Note: the PDK is modified. The flow below ran on IHP SG13G2 with a modified .lib file, in which the cells' delays, pin capacitances and power were randomly rescaled. The results are therefore not those of the original IHP SG13G2. The other PDK files (.lef, .gds, wire RC) are unchanged.

<file path="config.mk">
export PLATFORM = ihp-sg13g2
export DESIGN_NAME = uart_rx_ctrl
export DESIGN_NICKNAME = d
export VERILOG_FILES = /design/src/rtl/uart_rx_ctrl_pkg.sv /design/src/rtl/rx_sync_edge.sv /design/src/rtl/uart_rx_ctrl.sv
export SDC_FILE = /design/constraint.sdc
export NUM_CORES = 1
export LEC_CHECK = 0
export ABC_AREA = 1
export BUFFER_PORTS_ARGS = -buffer_cell sg13g2_buf_2
export CORE_AREA = 20 20 84 87
export DETAILED_ROUTE_END_ITERATION = 12
export DIE_AREA = 0 0 104 107
export LIB_FILES = /design/modified/sg13g2_stdcell_typ_1p20V_25C.lib
export PLACE_DENSITY = 0.82
export SYNTH_ARGS = -nofsm -noshare
export SYNTH_HDL_FRONTEND = slang
export SYNTH_HIERARCHICAL = 1
export SYNTH_SLANG_ARGS = --single-unit
</file>
<file path="constraint.sdc">
create_clock -name clk -period 2.9 [get_ports clk]
set_input_delay 0.145 -clock clk [delete_from_list [all_inputs] [get_ports clk]]
set_output_delay 0.145 -clock clk [all_outputs]
set_load 0.005 [all_outputs]
</file>
<file path="src/rtl/uart_rx_ctrl_pkg.sv">
// Shared definitions for the UART receiver: FSM state encoding and the
// baud-counter timing constants used by the external counter and by benches.
package uart_rx_ctrl_pkg;

    typedef enum logic [2:0] {
        ST_IDLE   = 3'd0,
        ST_START  = 3'd1,
        ST_DATA   = 3'd2,
        ST_PARITY = 3'd3,
        ST_STOP   = 3'd4
    } state_t;

    // Clocks per bit, and clocks from counter enable to the first mid-bit strobe
    localparam int BPS_PERIOD = 2083;
    localparam int BPS_HALF   = 1041;

endpackage

</file>
<file path="src/rtl/rx_sync_edge.sv">
// Two-flop synchronizer for the asynchronous rx line, plus falling-edge detect
// on the synchronized value. All flops reset to the idle line level.
module rx_sync_edge (
    input  logic clk,
    input  logic rstn,
    input  logic rx,
    output logic rx_s,
    output logic fall
);

    logic meta_q;
    logic sync_q;
    logic prev_q;

    always_ff @(posedge clk or negedge rstn) begin
        if (!rstn) begin
            meta_q <= 1'b1;
            sync_q <= 1'b1;
            prev_q <= 1'b1;
        end else begin
            meta_q <= rx;
            sync_q <= meta_q;
            prev_q <= sync_q;
        end
    end

    assign rx_s = sync_q;
    // A held-low line (break) never produces a second edge until it returns high
    assign fall = prev_q & ~sync_q;

endmodule

</file>
<file path="src/rtl/uart_rx_ctrl.sv">
// UART receive controller: frames the synchronized rx line using mid-bit strobes
// from an external baud counter, which it enables through count_sig.
module uart_rx_ctrl
    import uart_rx_ctrl_pkg::*;
#(
    parameter int DATA_BITS  = 8,
    parameter bit PARITY_EN  = 1'b0,
    parameter bit PARITY_ODD = 1'b0
) (
    input  logic                 clk,
    input  logic                 rstn,
    input  logic                 rx,
    input  logic                 bps_clk,
    output logic                 count_sig,
    output logic [DATA_BITS-1:0] rx_data,
    output logic                 rx_valid,
    output logic                 frame_err,
    output logic                 parity_err,
    output logic                 busy
);

    localparam int               CNT_W    = $clog2(DATA_BITS + 1);
    localparam logic [CNT_W-1:0] LAST_BIT = CNT_W'(DATA_BITS - 1);

    state_t               state_q, state_d;
    logic [CNT_W-1:0]     bit_cnt_q, bit_cnt_d;
    logic [DATA_BITS-1:0] shift_q, shift_d;
    logic [DATA_BITS-1:0] data_q, data_d;
    logic                 count_q, count_d;
    logic                 valid_q, valid_d;
    logic                 ferr_q, ferr_d;
    logic                 perr_q, perr_d;
    logic                 par_bad_q, par_bad_d;
    logic                 rx_s;
    logic                 rx_fall;

    rx_sync_edge u_sync (
        .clk  (clk),
        .rstn (rstn),
        .rx   (rx),
        .rx_s (rx_s),
        .fall (rx_fall)
    );

    always_ff @(posedge clk or negedge rstn) begin
        if (!rstn) begin
            state_q   <= ST_IDLE;
            bit_cnt_q <= '0;
            shift_q   <= '0;
            data_q    <= '0;
            count_q   <= 1'b0;
            valid_q   <= 1'b0;
            ferr_q    <= 1'b0;
            perr_q    <= 1'b0;
            par_bad_q <= 1'b0;
        end else begin
            state_q   <= state_d;
            bit_cnt_q <= bit_cnt_d;
            shift_q   <= shift_d;
            data_q    <= data_d;
            count_q   <= count_d;
            valid_q   <= valid_d;
            ferr_q    <= ferr_d;
            perr_q    <= perr_d;
            par_bad_q <= par_bad_d;
        end
    end

    always_comb begin
        state_d   = state_q;
        bit_cnt_d = bit_cnt_q;
        shift_d   = shift_q;
        data_d    = data_q;
        count_d   = count_q;
        par_bad_d = par_bad_q;
        valid_d   = 1'b0;
        ferr_d    = 1'b0;
        perr_d    = 1'b0;

        case (state_q)
            ST_IDLE: begin
                // Strobes arriving here are stale and deliberately ignored
                if (rx_fall) begin
                    state_d = ST_START;
                    count_d = 1'b1;
                end
            end
            ST_START: begin
                if (bps_clk) begin
                    if (!rx_s) begin
                        state_d   = ST_DATA;
                        bit_cnt_d = '0;
                        par_bad_d = 1'b0;
                    end else begin
                        state_d = ST_IDLE;
                        count_d = 1'b0;
                    end
                end
            end
            ST_DATA: begin
                if (bps_clk) begin
                    shift_d   = {rx_s, shift_q[DATA_BITS-1:1]};
                    bit_cnt_d = bit_cnt_q + 1'b1;
                    if (bit_cnt_q == LAST_BIT) begin
                        state_d = PARITY_EN ? ST_PARITY : ST_STOP;
                    end
                end
            end
            ST_PARITY: begin
                if (bps_clk) begin
                    par_bad_d = ((^shift_q) ^ rx_s) != PARITY_ODD;
                    state_d   = ST_STOP;
                end
            end
            ST_STOP: begin
                if (bps_clk) begin
                    // A bad stop bit outranks a parity error
                    if (rx_s) begin
                        if (PARITY_EN && par_bad_q) begin
                            perr_d = 1'b1;
                        end else begin
                            data_d  = shift_q;
                            valid_d = 1'b1;
                        end
                    end else begin
                        ferr_d = 1'b1;
                    end
                    state_d = ST_IDLE;
                    count_d = 1'b0;
                end
            end
            default: begin
                state_d = ST_IDLE;
                count_d = 1'b0;
            end
        endcase
    end

    assign count_sig  = count_q;
    assign rx_data    = data_q;
    assign rx_valid   = valid_q;
    assign frame_err  = ferr_q;
    assign parity_err = perr_q;
    assign busy       = (state_q != ST_IDLE);

endmodule

</file>
<file path="ihp-sg13g2_excerpts/config.mk">
# Some lines of ihp-sg13g2/config.mk
# A value set with ?= is a default, which the design's own settings replace.
export DONT_USE_CELLS += \
sg13g2_lgcp_1 \
sg13g2_sighold \
sg13g2_slgcp_1 \
sg13g2_dfrbp_2
export IO_PLACER_V ?= Metal2
export IO_PLACER_H ?= Metal3
export CORE_MARGIN ?= 17.5
export PLACE_DENSITY ?= 0.65
export MIN_ROUTING_LAYER    ?= Metal2
export MAX_ROUTING_LAYER    ?= Metal5
</file>
<file path="ihp-sg13g2_excerpts/tech.lef">
# Some lines of ihp-sg13g2/lef/sg13g2_tech.lef
LAYER Metal2
  TYPE ROUTING ;
  DIRECTION VERTICAL ;
  PITCH 0.48 ;
  WIDTH 0.20 ;
END Metal2
LAYER Metal3
  TYPE ROUTING ;
  DIRECTION HORIZONTAL ;
  PITCH 0.42 ;
  WIDTH 0.20 ;
END Metal3
LAYER Metal4
  TYPE ROUTING ;
  DIRECTION VERTICAL ;
  PITCH 0.48 ;
  WIDTH 0.20 ;
END Metal4
LAYER Metal5
  TYPE ROUTING ;
  DIRECTION HORIZONTAL ;
  PITCH 0.42 ;
  WIDTH 0.20 ;
END Metal5
# Some lines of ihp-sg13g2/lef/sg13g2_stdcell.lef
SITE CoreSite
  CLASS CORE ;
  SIZE 0.48 BY 3.78 ;
END CoreSite
</file>
<file path="ihp-sg13g2_excerpts/setRC.tcl">
# Some lines of ihp-sg13g2/setRC.tcl
# kohm/um and pF/um, for estimates until the routed wires are extracted.
set_layer_rc -layer Metal2 -resistance 2.53519E-03 -capacitance 1.69121E-04
set_layer_rc -layer Metal3 -resistance 1.54329E-03 -capacitance 1.82832E-04
set_layer_rc -layer Metal4 -resistance 6.31424E-04 -capacitance 1.66454E-04
set_layer_rc -layer Metal5 -resistance 6.84051E-04 -capacitance 8.57431E-05
set_wire_rc -signal -resistance 2.07259E-03 -capacitance 1.73072E-04
set_wire_rc -clock -resistance 2.48603E-03 -capacitance 1.44812E-04
</file>
<file path="ihp-sg13g2_excerpts/modified/cells.lib">
/* modified .lib: these are not the original PDK's values */
/* Excerpt of the modified library that the flow read. It holds, for a selection of cell families,
   the type with the most instances after synthesis of run 1. Some cells of the worst setup path
   after layout of run 1 are included. Delay tables are given for some arcs of that path, cut to the
   rows and columns near its slews and loads. Of an arc's conditions, only those that set its delay
   on the path are kept. Further tables are examples, with their first few index points only.
   Everything else is left out. */
/* /design/modified/sg13g2_stdcell_typ_1p20V_25C.lib (modified) */
library (sg13g2_stdcell_typ_1p20V_25C) {
  delay_model : table_lookup;
  capacitive_load_unit (1,pf);
  leakage_power_unit : "1pW";
  time_unit : "1ns";
  voltage_unit : "1V";
  nom_voltage : 1.2;
  power_lut_template (POWER_7x7ds1) {
    variable_1 : input_transition_time;
    variable_2 : total_output_net_capacitance;
  }
  lu_table_template (TIMING_DELAY_7x7ds1) {
    variable_1 : input_net_transition;
    variable_2 : total_output_net_capacitance;
  }
  power_lut_template (passive_POWER_7x1ds1) {
    variable_1 : input_transition_time;
  }
  cell (sg13g2_a21oi_1) {
    area : 9.072;
    cell_leakage_power : 72.1205;
    pin (Y) {
      direction : "output";
      function : "!((A1*A2)+B1)";
      max_capacitance : 0.3;
      timing () {
        related_pin : "A1";
        timing_sense : negative_unate;
        timing_type : combinational;
        cell_rise (TIMING_DELAY_7x7ds1) {
          index_1 ("0.0186, 0.0966, 0.174");
          index_2 ("0.001, 0.0234, 0.039");
          values ( \
            "0.0670816, 0.255545, 0.384292", \
            "0.103886, 0.301962, 0.431315", \
            "0.124033, 0.340986, 0.471986" \
          );
        }
      }
    }
    pin (A1) {
      direction : "input";
      capacitance : 0.00286322;
    }
    pin (A2) {
      direction : "input";
      capacitance : 0.00289702;
    }
    pin (B1) {
      direction : "input";
      capacitance : 0.00273438;
    }
  }
  cell (sg13g2_buf_1) {
    area : 7.2576;
    pin (X) {
      direction : "output";
      function : "A";
      max_capacitance : 0.3;
      timing () {
        related_pin : "A";
        timing_sense : positive_unate;
        timing_type : combinational;
        cell_rise (TIMING_DELAY_7x7ds1) {
          index_1 ("0.0186, 0.0966, 0.174, 0.3294");
          index_2 ("0.001, 0.0234, 0.039");
          values ( \
            "0.0422458, 0.0980178, 0.135057", \
            "0.0705282, 0.126844, 0.163944", \
            "0.0882198, 0.145162, 0.182192", \
            "0.112972, 0.172298, 0.209258" \
          );
        }
      }
    }
    pin (A) {
      direction : "input";
      capacitance : 0.00210495;
    }
  }
  cell (sg13g2_buf_8) {
    area : 23.5872;
    cell_leakage_power : 471.029;
    pin (X) {
      direction : "output";
      function : "A";
      max_capacitance : 2.4;
    }
    pin (A) {
      direction : "input";
      capacitance : 0.00796618;
    }
  }
  cell (sg13g2_dfrbpq_1) {
    area : 48.9888;
    cell_leakage_power : 490.095;
    pin (Q) {
      direction : "output";
      function : "IQ";
      max_capacitance : 0.3;
      timing () {
        related_pin : "CLK";
        timing_sense : non_unate;
        timing_type : rising_edge;
        cell_fall (TIMING_DELAY_7x7ds1) {
          index_1 ("0.0186, 0.0966");
          index_2 ("0.001, 0.0234, 0.039");
          values ( \
            "0.135771, 0.184024, 0.214483", \
            "0.168867, 0.217231, 0.247811" \
          );
        }
      }
    }
    pin (CLK) {
      direction : "input";
      capacitance : 0.00246502;
      internal_power () {
        rise_power (passive_POWER_7x1ds1) {
          index_1 ("0.0186, 0.0966, 0.174");
          values ( \
            "0.00806416, 0.00778216, 0.00780144" \
          );
        }
      }
    }
    pin (D) {
      direction : "input";
      capacitance : 0.00126346;
    }
    pin (RESET_B) {
      direction : "input";
      capacitance : 0.00452713;
    }
    ff (IQ,IQN) {
      clear : "RESET_B'";
      clocked_on : "CLK";
      next_state : "D";
    }
  }
  cell (sg13g2_inv_1) {
    area : 5.4432;
    cell_leakage_power : 85.6844;
    pin (Y) {
      direction : "output";
      function : "!(A)";
      max_capacitance : 0.3;
      internal_power () {
        related_pin : "A";
        rise_power (POWER_7x7ds1) {
          index_1 ("0.0186, 0.0966, 0.174");
          index_2 ("0.001, 0.0234");
          values ( \
            "0.00129061, 0.00165965", \
            "0.00129023, 0.00145422", \
            "0.00144619, 0.00140688" \
          );
        }
      }
    }
    pin (A) {
      direction : "input";
      capacitance : 0.00235131;
    }
  }
  cell (sg13g2_inv_2) {
    area : 7.2576;
    pin (Y) {
      direction : "output";
      function : "!(A)";
      max_capacitance : 0.6;
      timing () {
        related_pin : "A";
        timing_sense : negative_unate;
        timing_type : combinational;
        cell_fall (TIMING_DELAY_7x7ds1) {
          index_1 ("0.0186, 0.0966");
          index_2 ("0.001, 0.0468");
          values ( \
            "0.0209364, 0.0867169", \
            "0.0414039, 0.141871" \
          );
        }
      }
    }
    pin (A) {
      direction : "input";
      capacitance : 0.0046534;
    }
  }
  cell (sg13g2_mux2_1) {
    area : 18.144;
    cell_leakage_power : 280.826;
    pin (X) {
      direction : "output";
      function : "(!S*A0)+(S*A1)";
      max_capacitance : 0.3;
      timing () {
        related_pin : "A0";
        timing_sense : positive_unate;
        timing_type : combinational;
        cell_rise (TIMING_DELAY_7x7ds1) {
          index_1 ("0.0186, 0.0966");
          index_2 ("0.001, 0.0234");
          values ( \
            "0.0637652, 0.120764", \
            "0.0924288, 0.149696" \
          );
        }
      }
    }
    pin (A0) {
      direction : "input";
      capacitance : 0.00261372;
    }
    pin (A1) {
      direction : "input";
      capacitance : 0.00271153;
    }
    pin (S) {
      direction : "input";
      capacitance : 0.00474729;
    }
  }
  cell (sg13g2_nand2_1) {
    area : 7.2576;
    cell_leakage_power : 64.184;
    pin (Y) {
      direction : "output";
      function : "!(A*B)";
      max_capacitance : 0.3;
    }
    pin (A) {
      direction : "input";
      capacitance : 0.00343426;
    }
    pin (B) {
      direction : "input";
      capacitance : 0.00354396;
    }
  }
  cell (sg13g2_nand2_2) {
    area : 10.8864;
    pin (Y) {
      direction : "output";
      function : "!(A*B)";
      max_capacitance : 0.6;
      timing () {
        related_pin : "A";
        timing_sense : negative_unate;
        timing_type : combinational;
        cell_fall (TIMING_DELAY_7x7ds1) {
          index_1 ("0.0186, 0.0966");
          index_2 ("0.001, 0.0468, 0.078");
          values ( \
            "0.0396954, 0.183736, 0.278829", \
            "0.0695898, 0.242936, 0.339183" \
          );
        }
      }
    }
    pin (A) {
      direction : "input";
      capacitance : 0.00665403;
    }
    pin (B) {
      direction : "input";
      capacitance : 0.00679862;
    }
  }
  cell (sg13g2_nor2_1) {
    area : 7.2576;
    cell_leakage_power : 75.4604;
    pin (Y) {
      direction : "output";
      function : "!(A+B)";
      max_capacitance : 0.3;
      internal_power () {
        related_pin : "B";
        rise_power (POWER_7x7ds1) {
          index_1 ("0.0186, 0.0966, 0.174");
          index_2 ("0.001, 0.0234");
          values ( \
            "0.00231879, 0.0027525", \
            "0.0022322, 0.00248956", \
            "0.00239216, 0.0024666" \
          );
        }
      }
    }
    pin (A) {
      direction : "input";
      capacitance : 0.00297987;
    }
    pin (B) {
      direction : "input";
      capacitance : 0.00286068;
    }
  }
  cell (sg13g2_nor2_2) {
    area : 10.8864;
    pin (Y) {
      direction : "output";
      function : "!(A+B)";
      max_capacitance : 0.3;
      timing () {
        related_pin : "B";
        timing_sense : negative_unate;
        timing_type : combinational;
        cell_rise (TIMING_DELAY_7x7ds1) {
          index_1 ("0.0186, 0.0966");
          index_2 ("0.001, 0.0234, 0.039");
          values ( \
            "0.0329246, 0.105276, 0.153673", \
            "0.05468, 0.141237, 0.190721" \
          );
        }
      }
    }
    pin (A) {
      direction : "input";
      capacitance : 0.00568725;
    }
    pin (B) {
      direction : "input";
      capacitance : 0.00549223;
    }
  }
  cell (sg13g2_o21ai_1) {
    area : 9.072;
    cell_leakage_power : 151.968;
    pin (Y) {
      direction : "output";
      function : "!((A1+A2)*B1)";
      max_capacitance : 0.3;
      timing () {
        related_pin : "B1";
        timing_sense : negative_unate;
        timing_type : combinational;
        when : "(!A1 * A2)";
        cell_rise (TIMING_DELAY_7x7ds1) {
          index_1 ("0.0186, 0.0966, 0.174");
          index_2 ("0.001, 0.0234, 0.039");
          values ( \
            "0.0335505, 0.132945, 0.199873", \
            "0.0639898, 0.188488, 0.256872", \
            "0.0800157, 0.234816, 0.308801" \
          );
        }
      }
    }
    pin (A1) {
      direction : "input";
      capacitance : 0.00293325;
    }
    pin (A2) {
      direction : "input";
      capacitance : 0.00290632;
    }
    pin (B1) {
      direction : "input";
      capacitance : 0.00279238;
    }
  }
  cell (sg13g2_or2_1) {
    area : 9.072;
    cell_leakage_power : 95.3628;
    pin (X) {
      direction : "output";
      function : "(A+B)";
      max_capacitance : 0.3;
      timing () {
        related_pin : "A";
        timing_sense : positive_unate;
        timing_type : combinational;
        cell_rise (TIMING_DELAY_7x7ds1) {
          index_1 ("0.0186, 0.0966");
          index_2 ("0.001, 0.0234, 0.039");
          values ( \
            "0.047348, 0.102766, 0.13925", \
            "0.0785655, 0.134424, 0.170952" \
          );
        }
      }
    }
    pin (A) {
      direction : "input";
      capacitance : 0.00274031;
    }
    pin (B) {
      direction : "input";
      capacitance : 0.0025498;
    }
  }
  cell (sg13g2_tielo) {
    area : 7.2576;
    cell_leakage_power : 39.3366;
    pin (L_LO) {
      direction : "output";
      function : "0";
    }
  }
  cell (sg13g2_xnor2_1) {
    area : 14.5152;
    cell_leakage_power : 157.761;
    pin (Y) {
      direction : "output";
      function : "!(A^B)";
      max_capacitance : 0.3;
      timing () {
        related_pin : "A";
        timing_sense : non_unate;
        timing_type : combinational;
        cell_rise (TIMING_DELAY_7x7ds1) {
          index_1 ("0.0186, 0.0966");
          index_2 ("0.001, 0.0234");
          values ( \
            "0.0658193, 0.225562", \
            "0.0991447, 0.264485" \
          );
        }
      }
    }
    pin (A) {
      direction : "input";
      capacitance : 0.00449743;
    }
    pin (B) {
      direction : "input";
      capacitance : 0.00407065;
    }
  }
}
</file>
Results with the modified .lib:
======== Word-level counts from Yosys, hierarchy flattened ========
Index checks and enable logic that the tools add are counted.
cells by class
  add/subtract/negate cells ............... 1
  multiply operators ...................... 0
  div/mod/pow operators ................... 0
  magnitude comparators ................... 0
  equality and inequality tests ........... 13
  shift operators ......................... 0
  mux-type cells .......................... 23
  bitwise operators ....................... 3
  reductions and logical operators ........ 9
operator list
  operator               number
  $mux W3                6
  $pmux W3 S5            1
  $ne A2 B2 Y1 const B   7
  $mux W4                3
  $mux W1                10
  $pmux W4 S2            1
  $eq A3 B2 Y1 const B   2
  $reduce_and A6 Y1      1
  $reduce_and A5 Y1      1
  $add A4 B1 Y4 const B  1
  $eq A4 B3 Y1 const B   1
  $pmux W1 S4            1
  $reduce_and A4 Y1      1
  $eq A3 B1 Y1 const B   1
  $eq A3 B3 Y1 const B   1
  $logic_not A3 Y1       1
  $reduce_and A3 Y1      1
  $reduce_bool A3 Y1     1
  $mux W2                1
  $ne A2 B1 Y1 const B   1
  $not A1 Y1             2
  $reduce_and A2 Y1      1
  $reduce_bool A2 Y1     1
  $reduce_or A2 Y1       1
  $and A1 B1 Y1          1
storage, ports and cells
  register bits after elaboration ......... 29
  latch bits .............................. 0
  memory bits (writable) .................. 0
  ROM bits ................................ 0
  output and inout bits ................... 13
  word-level logic and storage cells ...... 59
  memories kept ........................... 0

======== Longest topological paths before layout ========
Gate-level depths: netlist of run 1.
  depth after elaboration ................. 4
  gate-level depth with buffers ........... 8
  mapped depth without buffers ............ 8

======== By module ========
The synthesis of run 1 kept the hierarchy.
by module, submodules not included
  module        instances  cells each  area an instance (µm²)  sequential area each (µm²)
  uart_rx_ctrl  1          125         2,153.7                 1,273.7
  rx_sync_edge  1          6           174.2                   147.0

======== Worst setup path before layout of run 1 ========
No wires, ideal clock.
  path kind ............................... register to register
  from .................................... register state_q[2]
  to ...................................... register data_q[0] (netlist: rx_data[0])
  setup time .............................. 0.105 ns
  arrival ................................. 0.820 ns
  data required time ...................... 2.795 ns
  setup slack ............................. 1.975 ns
  cell stages (with the launch flop) ...... 7
  cell sequence ........................... dfrbpq_1 > inv_4 > nor3_1 > inv_1 > nor3_2 > buf_8 > mux2_1
on the way
  cells in the longest elaborated chain, start to end .. 2
ends and longest elaborated chain
  what                                RTL line            source
  start, declared                     uart_rx_ctrl.sv:25  state_t state_q, state_d;
  start signal, assigned              uart_rx_ctrl.sv:57  state_q <= state_d;
  $eq A3 B3 Y1                        uart_rx_ctrl.sv:80  case (state_q)
  $reduce_and A3 Y1 (no source line)  --
  end signal, assigned                uart_rx_ctrl.sv:60  data_q <= data_d;
  end, declared                       uart_rx_ctrl.sv:28  logic [DATA_BITS-1:0] data_q, data_d;
No other way between the ends.
A chain may end at the register's enable or synchronous reset.

======== Final worst setup path of run 1 ========
  from .................................... register state_q[2]
  to ...................................... register shift_q[2]
on the way
  cells in the longest elaborated chain, start to end .. 2
ends and longest elaborated chain
  what                                RTL line            source
  $eq A3 B2 Y1                        uart_rx_ctrl.sv:80
  $reduce_and A2 Y1 (no source line)  --
  end signal, assigned                uart_rx_ctrl.sv:59  shift_q <= shift_d;
  end, declared                       uart_rx_ctrl.sv:27  logic [DATA_BITS-1:0] shift_q, shift_d;
No other way between the ends.

======== Cells and area after synthesis of run 1, for the excerpt's cell types ========
instances and area
  library cell     number  area of all instances (µm²)
  dfrbpq_1         29      1,420.7
  nor2_1           22      159.7
  inv_1            16      87.1
  nand2_1          11      79.8
  a21oi_1          8       72.6
  o21ai_1          8       72.6
  mux2_1           4       72.6
  nor2_2           4       43.5
  buf_8            2       47.2
  xnor2_1          2       29.0
  nand2_2          2       21.8
  or2_1            1       9.1
  buf_1            1       7.3
  inv_2            1       7.3
  tielo            1       7.3
  other types (7)  19      190.5
  all cells        131     2,327.9

======== Cell delays on the worst setup path of the routed design of run 1 ========
With extracted wires. A load is pins plus wire; the timer also models wire resistance, so a delay can differ from the table's value at that load.
start of the path
  path kind ............................... register to register
  clock arrival at the launching flip-flop .. 0.1895 ns
arc by arc
  library cell  timing arc  edge in and out  input wire delay (ns)  input slew (ns)  fanout  output load (pF)  cell delay (ns)  arrival at the output (ns)
  dfrbpq_1      CLK to Q    rise to fall     0.0000                 0.0449           4       0.0220            0.1920           0.3816
  inv_4         A to Y      fall to rise     0.0002                 0.0662           2       0.0109            0.0418           0.4236
  nand2_2       A to Y      rise to fall     0.0000                 0.0323           3       0.0145            0.0890           0.5127
  nor2_2        B to Y      fall to rise     0.0001                 0.0823           1       0.0053            0.0668           0.5796
  inv_2         A to Y      rise to fall     0.0000                 0.0534           4       0.0185            0.0610           0.6407
  nor2_2        B to Y      fall to rise     0.0002                 0.0477           5       0.0216            0.1123           0.7531
  buf_1         A to X      rise to rise     0.0003                 0.1177           8       0.0344            0.1579           0.9113
  buf_1         A to X      rise to rise     0.0002                 0.1241           8       0.0344            0.1592           1.0708
  nand2_1       A to Y      rise to fall     0.0003                 0.1238           1       0.0057            0.1180           1.1890
  o21ai_1       B1 to Y     fall to rise     0.0001                 0.0860           1       0.0071            0.0928           1.2819
at the end point
  arrival ................................. 1.2820 ns
  data required time ...................... 2.9523 ns
  setup slack ............................. 1.6703 ns

Results with the modified .lib:
==> results.md, run 1 <==
- The detailed-router iteration count before antenna repair is 4.
- Post-CTS repair changed the size of 0 cells.
- The top flip-flop cell by instance count after synthesis is sg13g2_dfrbpq_1.
- The maximum resistive drop on vdd is 1.78 mV.
- In this run the cell area measured after placement is 2460 sq um.
- After synthesis, the cell types taking the most area are sg13g2_dfrbpq_1, sg13g2_nor2_1, sg13g2_inv_1, sg13g2_nand2_1, sg13g2_a21oi_1.
- The cell accounting for the most synthesized area is sg13g2_dfrbpq_1.
- The post-route antenna net violation count is 0.
- The clock buffer count from CTS is 9.
- The total number of vias is 918.
- At the worst endpoint, the arrival time is 1280 ps.
- The class of the tightest hold or removal check is in -> reg.
- The final layout contains routed wiring with a total length of 3380 microns.
- The CTS tree is built.
- The max-slew violation count is 0.
- Port buffering added 15 buffers.
- The final number of hold-violating endpoints came to 0.
- The share of cells above drive strength 1 is 23.5%.
- The area growth from synthesis to layout is 10.4%.
- Ranked by instance count, the synthesized netlist is headed by sg13g2_dfrbpq_1, sg13g2_nor2_1, sg13g2_inv_1.
- For the pin with the worst max-slew slack, the measured transition is 214 ps.
- 0 antenna diodes ended up in the layout.
- The root buffer cell is sg13g2_buf_2.
- For the worst-skew pair, the clock arrives at the later sink with an insertion delay of 190 ps.
- Max-cap violations in this run came to 0.
- STA classifies the critical path endpoint as a flop.
- The critical path class is reg -> reg.
- The number of sinks driven by the clock tree is 29.
- Cells fill 62.6% of the core in the end.
- In the routed design, unresolved DRC markers number 0.
- The die is 107 microns tall.
- In this run the core area contains 17 standard-cell rows.
- The floorplan step defined a die boundary enclosing 11,100 sq um.
- The number of warnings printed during yosys synthesis is 4.
- The wire length of the first global-routing pass is 5660 microns.
- The finished cells cover 2570 sq um.
- After synthesis the netlist holds a flip-flop and latch count of 29.
- For this run the aggregate overflow at the end of global routing stands at 0.
- The netlist uses 22 different library cells.
- At the end of the flow, the number of nets in the layout was 165.
- The I/O pin total is 17.
- The clock-pin slew on the worst setup and hold paths is 40 ps.
- The synthesized area per cell is 17.8 sq um.
- The cell count after synthesis is 131.
- The number of fillers in the final layout is 226.
- The starting density of the core is 56.7%.
- The maximum operating frequency is 813 MHz.
- After detailed routing, the average wire length per cell comes to 20.8 microns.
- The kind of start point of the critical path is a flop.
- The largest net degree at the start of global routing is 9.
- The setup TNS is 0 ps.
- Of the available clock period, the critical path in the final layout requires 42.4%.
- The number of antenna violations at the first check in global routing is 0.
- The clock passes through at most 2 buffers.
- The design received a total of 0 well taps at floorplan.
- The area share of the largest cell type after synthesis is 61.0%.
- The worst path meets setup with 1670 ps of slack.
- Yosys instantiated no cell more often than sg13g2_dfrbpq_1.
- The run finished with clean final reports.
- The die is 104 microns wide.
- Counting every net in the synthesized netlist gives 135.
- The number of global-route vias before repair was 944.
- The worst clock skew on the final layout is 8.59 ps.
- The post-synthesis cell area is 2330 sq um.
- In the global route stage, overall resource usage came out at 4.92%.
- The count of endpoints failing setup in the final report is 0.
- After legalization and detailed placement, the total HPWL measured 2490 microns.
- Power spread over the standard cell area amounts to 426 nW/um^2.
- The leakage power total is 78.3 nW.
- Headroom to the max-slew limit came out at 91.5%.
- Prior to clock tree synthesis, the placed netlist has a worst setup slack of 1770 ps.
- CTS built an H-tree with a depth of 3.
- The number of max-fanout violations in the final report is 0.
- The required arrival time at the worst endpoint is 2950 ps.
- The area of the multi-input gates is 729 sq um.
- The sequential cell area fraction in the yosys report is 61.0%.
- The final worst hold slack is 53.9 ps.
- The largest fanout on the critical path is 8.
- The register area is 1420 sq um.
- In this run, the number of DRC markers left after iteration 0 of detailed routing was 32.
- The count of buffers added by post-CTS timing repair for setup is 0.
- The core region area is 4100 sq um.
- Setup repair after global routing left no endpoint under its margin.
- After detailed routing, the number of vias per cell comes to 5.67.
- The routed design could run at a clock period as short as 1230 ps.
- Hold repair after CTS inserted 0 buffers.
- The last weighted congestion value of the routability-driven placer is 0.473.
[power by group]
part / internal (mW) / switching, mW
sequential: 0.554 / 0.0590
combinational: 0.156 / 0.166
clock: 0.0780 / 0.0834
[metrics by stage]
| step | cells | power (mW) |
|---|---|---|
| floorplan | 131 | 0.827 |
| global placement | 150 | 0.922 |
| detailed placement | 150 | 0.938 |
| CTS | 162 | 1.10 |
| global route | 162 | 1.18 |
| finish | 162 | 1.10 |
[placed cells by master, fill, tap and decap left out]
| cell | netlist | layout |
|---|---|---|
| sg13g2_a21oi_1 | 8 | 8 |
| sg13g2_a21oi_2 | 1 | 1 |
| sg13g2_buf_1 | 1 | 7 |
| sg13g2_buf_2 | 0 | 27 |
| sg13g2_dfrbpq_1 | 29 | 29 |
| sg13g2_inv_1 | 16 | 16 |
| sg13g2_inv_2 | 1 | 1 |
| sg13g2_inv_4 | 2 | 2 |
| sg13g2_mux2_1 | 4 | 4 |
| sg13g2_nand2_1 | 11 | 11 |
| sg13g2_nand2_2 | 2 | 2 |
| sg13g2_nand2b_1 | 1 | 1 |
| sg13g2_nor2_1 | 22 | 22 |
| sg13g2_nor2_2 | 4 | 4 |
| sg13g2_nor2b_1 | 5 | 5 |
| sg13g2_nor3_1 | 8 | 8 |
| sg13g2_nor3_2 | 1 | 1 |
| sg13g2_nor4_1 | 1 | 1 |
| sg13g2_o21ai_1 | 8 | 8 |
| sg13g2_or2_1 | 1 | 1 |
| sg13g2_tielo | 1 | 1 |
| sg13g2_xnor2_1 | 2 | 2 |
[cell type report]
cell class,count,share of cell area [%]
clock buffers,12,4.24
inverters,19,4.52
multi-input cells,79,28.4
flip-flops and latches,29,55.3
tie cells,1,0.282
repair buffers,22,7.27
[registers in the layout, indices dropped and copies added (netlist names)]
register and count:
rx_data 8, state_q 3, rx_valid 1, frame_err 1
shift_q 8, u_sync/prev_q 1, count_sig 1, u_sync/meta_q 1
bit_cnt_q 4, u_sync/rx_s 1
[cells by family after synthesis]
group / Yosys count / synth area share (%)
flops: 29 / 61.0
xor+xnor: 2 / 1.25
compound gates: 17 / 6.86
simple gates: 56 / 20.1
buf+inv: 22 / 7.33
other cells: 1 / 0.312
mux: 4 / 3.12
[worst paths after layout]
check	slack, ps	cells past startpoint	from	to
worst max-delay path	1670	9	state_q[2]	shift_q[2]
worst min-delay path	50	2	rx	u_sync/meta_q
worst max register to register	1670	9	state_q[2]	shift_q[2]
worst min register to register	170	0	u_sync/meta_q	u_sync/rx_s
max in group asynchronous	2320	3	rstn	rx_data[2]
min in group asynchronous	160	1	rstn	shift_q[5]
[routing by layer]
layer   up-vias  global-route usage, %  wire length [microns]
Metal1      493                      -                      -
Metal2      413                   14.5                   1970
Metal3       10                   6.43                   1340
Metal4        2                      0                     67
Metal5        -                      0                      5
[worst max-delay path: stages (launching register included)]
cell and delay [ps]:
sg13g2_dfrbpq_1 190, sg13g2_inv_4 40, sg13g2_nand2_2 90, sg13g2_nor2_2 70
sg13g2_inv_2 60, sg13g2_nor2_2 110, sg13g2_buf_1 160, sg13g2_buf_1 160
sg13g2_nand2_1 120, sg13g2_o21ai_1 90
Power figures use the tool's default switching activity.
==> run 2: changes to the inputs <==
--- a/config.mk
+++ b/config.mk
@@ -7,11 +7,11 @@
 export LEC_CHECK = 0
 export ABC_AREA = 1
 export BUFFER_PORTS_ARGS = -buffer_cell sg13g2_buf_2
-export CORE_AREA = 20 20 84 87
+export CORE_AREA = 20 20 86 89
 export DETAILED_ROUTE_END_ITERATION = 12
-export DIE_AREA = 0 0 104 107
+export DIE_AREA = 0 0 106 109
 export LIB_FILES = /design/modified/sg13g2_stdcell_typ_1p20V_25C.lib
-export PLACE_DENSITY = 0.82
+export PLACE_DENSITY = 0.78
 export SYNTH_ARGS = -nofsm -noshare
 export SYNTH_HDL_FRONTEND = slang
 export SYNTH_HIERARCHICAL = 1
==> constraint.sdc (replaced) <==
create_clock -name clk -period 1.2 [get_ports clk]
set_input_delay 0.06 -clock clk [delete_from_list [all_inputs] [get_ports clk]]
set_output_delay 0.06 -clock clk [all_outputs]
set_load 0.005 [all_outputs]
Results with the modified .lib:
==> results.md, run 2 (synthesis gave the netlist of run 1 again) <==
- The clock buffer count from CTS is 9 (unchanged).
- The final critical-path required period was 1090 ps (-143 ps).
- The clock latency on the worst-skew pair is 180 ps (about the same).
- The endpoint identified for the worst register-to-register timing path is rx_data[5].
- The origin of the critical flop-to-flop path is state_q[2].
- The wire length of the first global-routing pass is 5420 microns (-4.2%).
- Setup repair after global routing left no endpoint under its margin.
- The start point of the critical path is state_q[2].
- The die extent in x is 106 microns (+1.9%).
- The setup slack of the worst register-to-register path is 110 ps (-1560 ps).
- The maximum resistive drop on vdd is 8.49 mV (+380%).
- The total track usage is 4.44% (-0.48 points).
- The final number of hold-violating endpoints came to 0 (unchanged).
- The final antenna diode count came to 0 (unchanged).
- The post-cts gate resize count came to 0 (unchanged).
- The total congestion overflow after global routing is 0 (unchanged).
- TritonCTS built the clock tree.
- The area added between synthesis and finish is 14.7%.
- By startpoint and endpoint, the worst setup path is classified as reg -> reg.
- The run finished with clean final reports.
- The share of cells above drive strength 1 came to 23.0% (-0.47 points).
- The max-slew headroom at the worst pin is 92.2% (+0.68 points).
- The total number of vias is 927 (+0.98%).
- The delay of the slowest cell on the worst path is 200 ps (about the same).
- The switching power total is 0.741 mW (+140%).
- The core utilization of the finished layout came to 63.2% (+0.53 points).
- The largest net degree at the start of global routing is 9 (unchanged).
- The switching power share of the total is 27.8% (-0.29 points).
- The number of H-tree levels is 3 (unchanged).
- The number of tap instances was 0 (unchanged).
- The clock-pin slew on the worst setup and hold paths is 40 ps (about the same).
- The number of placement rows is 17 (unchanged).
- The number of buffer cells added on primary ports is 15 (unchanged).
- The worst-path cell with the longest stage delay is sg13g2_dfrbpq_1.
- The max-slew violation count was 0 (unchanged).
- Walking the worst path, the cells encountered are inv_4, nor3_1, inv_1, nor3_2, buf_2, buf_1, nor2_1, a21oi_1.
- The detailed-router iteration count before antenna repair is 4 (unchanged).
- The y dimension of the die was 109 microns (+1.9%).
- The power per cell area is 998 nW/um^2 (+130%).
- The post-route antenna net violation count is 0 (unchanged).
- The top cell types in the final layout, fill and taps aside, are sg13g2_dfrbpq_1, sg13g2_buf_2, sg13g2_nor2_1, sg13g2_inv_1, sg13g2_buf_1.
- The final wirelength is 3500 microns (+3.5%).
- The placed wire-length estimate came to 2630 microns (+5.5%).
- The arrival time reported for the critical path endpoint is 1140 ps (-140 ps).
- The floorplan die area was 11,600 sq um (+3.8%).
- The combinational share of power is 29.7% (+0.4 points).
- The last weighted congestion value of the routability-driven placer is 0.472 (-0.34%).
- The class of the tightest hold or removal check is in -> async.
- The post-route clock period utilization is 90.6% (+48 points).
- The worst clock skew on the final layout was 7.69 ps (-0.904 ps).
- The count of maximum capacitance violations is 0 (unchanged).
- The leakage power total is 83.0 nW (+6.0%).
- The count of endpoints failing setup in the final report is 0 (unchanged).
- The wire length per cell after detailed routing is 20.1 microns (-3.6%).
- The worst-case clock buffer depth is 2 (unchanged).
- The starting density of the core is 55.1% (-1.7 points).
- The number of antenna violations at the first check in global routing was 0 (unchanged).
- The core region area is 4230 sq um (+3.0%).
- The maximum operating frequency is 920 MHz (+13%).
- The sequential share of power came to 56.0% (about the same).
- The relative contribution of the clock network to total power is 14.3% (-0.4 points).
- Clock tree synthesis selected as its root buffer the cell sg13g2_buf_2.
- The internal cell power is 1.92 mW (+140%).
- The worst setup path is captured at a flop.
- The number of nets in the layout was 177 (+7.3%).
- The initial DRC count is 44 (+38%).
- STA classifies the critical path startpoint as a flop.
- The actual slew at the worst max-slew pin is 197 ps (-17.1 ps).
- The number of fillers in the final layout is 213 (-5.8%).
- The I/O pin total is 17 (unchanged).
- The path depth of the worst reg2reg path is 8 (-1).
- The number of sinks driven by the clock tree is 29 (unchanged).
- The required arrival time at the worst endpoint came to 1260 ps (-1690 ps).
- The routed via count divided by cell count is 5.33 (-6.0%).
- The number of max-fanout violations in the final report is 0 (unchanged).
- The detailed-route DRC error count is 0 (unchanged).
- The largest fanout on the critical path came to 7 (-1).
- The number of global-route vias before repair is 923 (-2.2%).
- The worst setup path endpoint is rx_data[5].
- The setup TNS is 0 ps (unchanged).
## run 2: cell types whose count changed in the layout (fill, tap and decap cells not counted)
cell                  change
sg13g2_buf_1              +9
sg13g2_buf_2              +2
sg13g2_dlygate4sd3_1      +1
## run 2: area by class of cell
cell class              count  area, sq um  share of cell area, %
tie cells                   1         7.26                  0.272
clock buffers              12          109                   4.08
multi-input cells          79          729                   27.3
flip-flops and latches     29         1420                   53.2
inverters                  19          116                   4.35
repair buffers             34          287                   10.7
## run 2: power by group through the flow
| stage | clock network, mW | registers (mW) | logic, mW |
|---|---|---|---|
| floorplan | 0 | 1.47 | 0.530 |
| global placement | 0 | 1.49 | 0.744 |
| detailed placement | 0 | 1.50 | 0.777 |
| CTS | 0.390 | 1.50 | 0.786 |
| global route | 0.428 | 1.52 | 0.894 |
| finish | 0.380 | 1.49 | 0.792 |
## run 2: timing repair
item | 4_1_cts | 5_1_grt
hold buffers | 1 | 0
endpoints found under the setup margin | 0 | 5
setup buffers | 0 | 8
endpoints found under the hold margin | 1 | 0
## run 2: metrics by stage
step                      total power [mW]  setup WS, ps  instances  hold WS, ps  instance area, sq um
after global placement                2.23           133        153          158                  2480
after global routing                  2.85          11.9        174         33.4                  2670
after CTS                             2.67          85.6        166         47.7                  2610
after floorplan                       2.00           275        131          110                  2330
after detailed placement              2.28          85.1        153          161                  2480
final                                 2.66           113        174         49.5                  2670
## run 2: per-layer routing
layer | vias to the layer above | routed length [microns] | track usage (%)
Metal5 | - | 9 | 0
Metal4 | 2 | 94 | 0
Metal3 | 15 | 1420 | 6.62
Metal2 | 393 | 1970 | 11.7
Metal1 | 517 | - | -
## run 2: worst min path at each step
stage,to,slack (ps),depth (start not counted)
after detailed placement,u_sync/meta_q,160,2
after floorplan,u_sync/meta_q,110,1
after global placement,u_sync/meta_q,160,2
final,u_sync/meta_q,50,1
after global routing,u_sync/meta_q,30,1
after CTS,u_sync/rx_s,50,1
## run 2: worst max-delay path: cells and delay by family (launching register included)
| kind | cells | cell delay [ps] |
|---|---|---|
| simple gates | 3 | 310 |
| flops | 1 | 200 |
| compound gates | 1 | 90 |
| buf+inv | 4 | 370 |
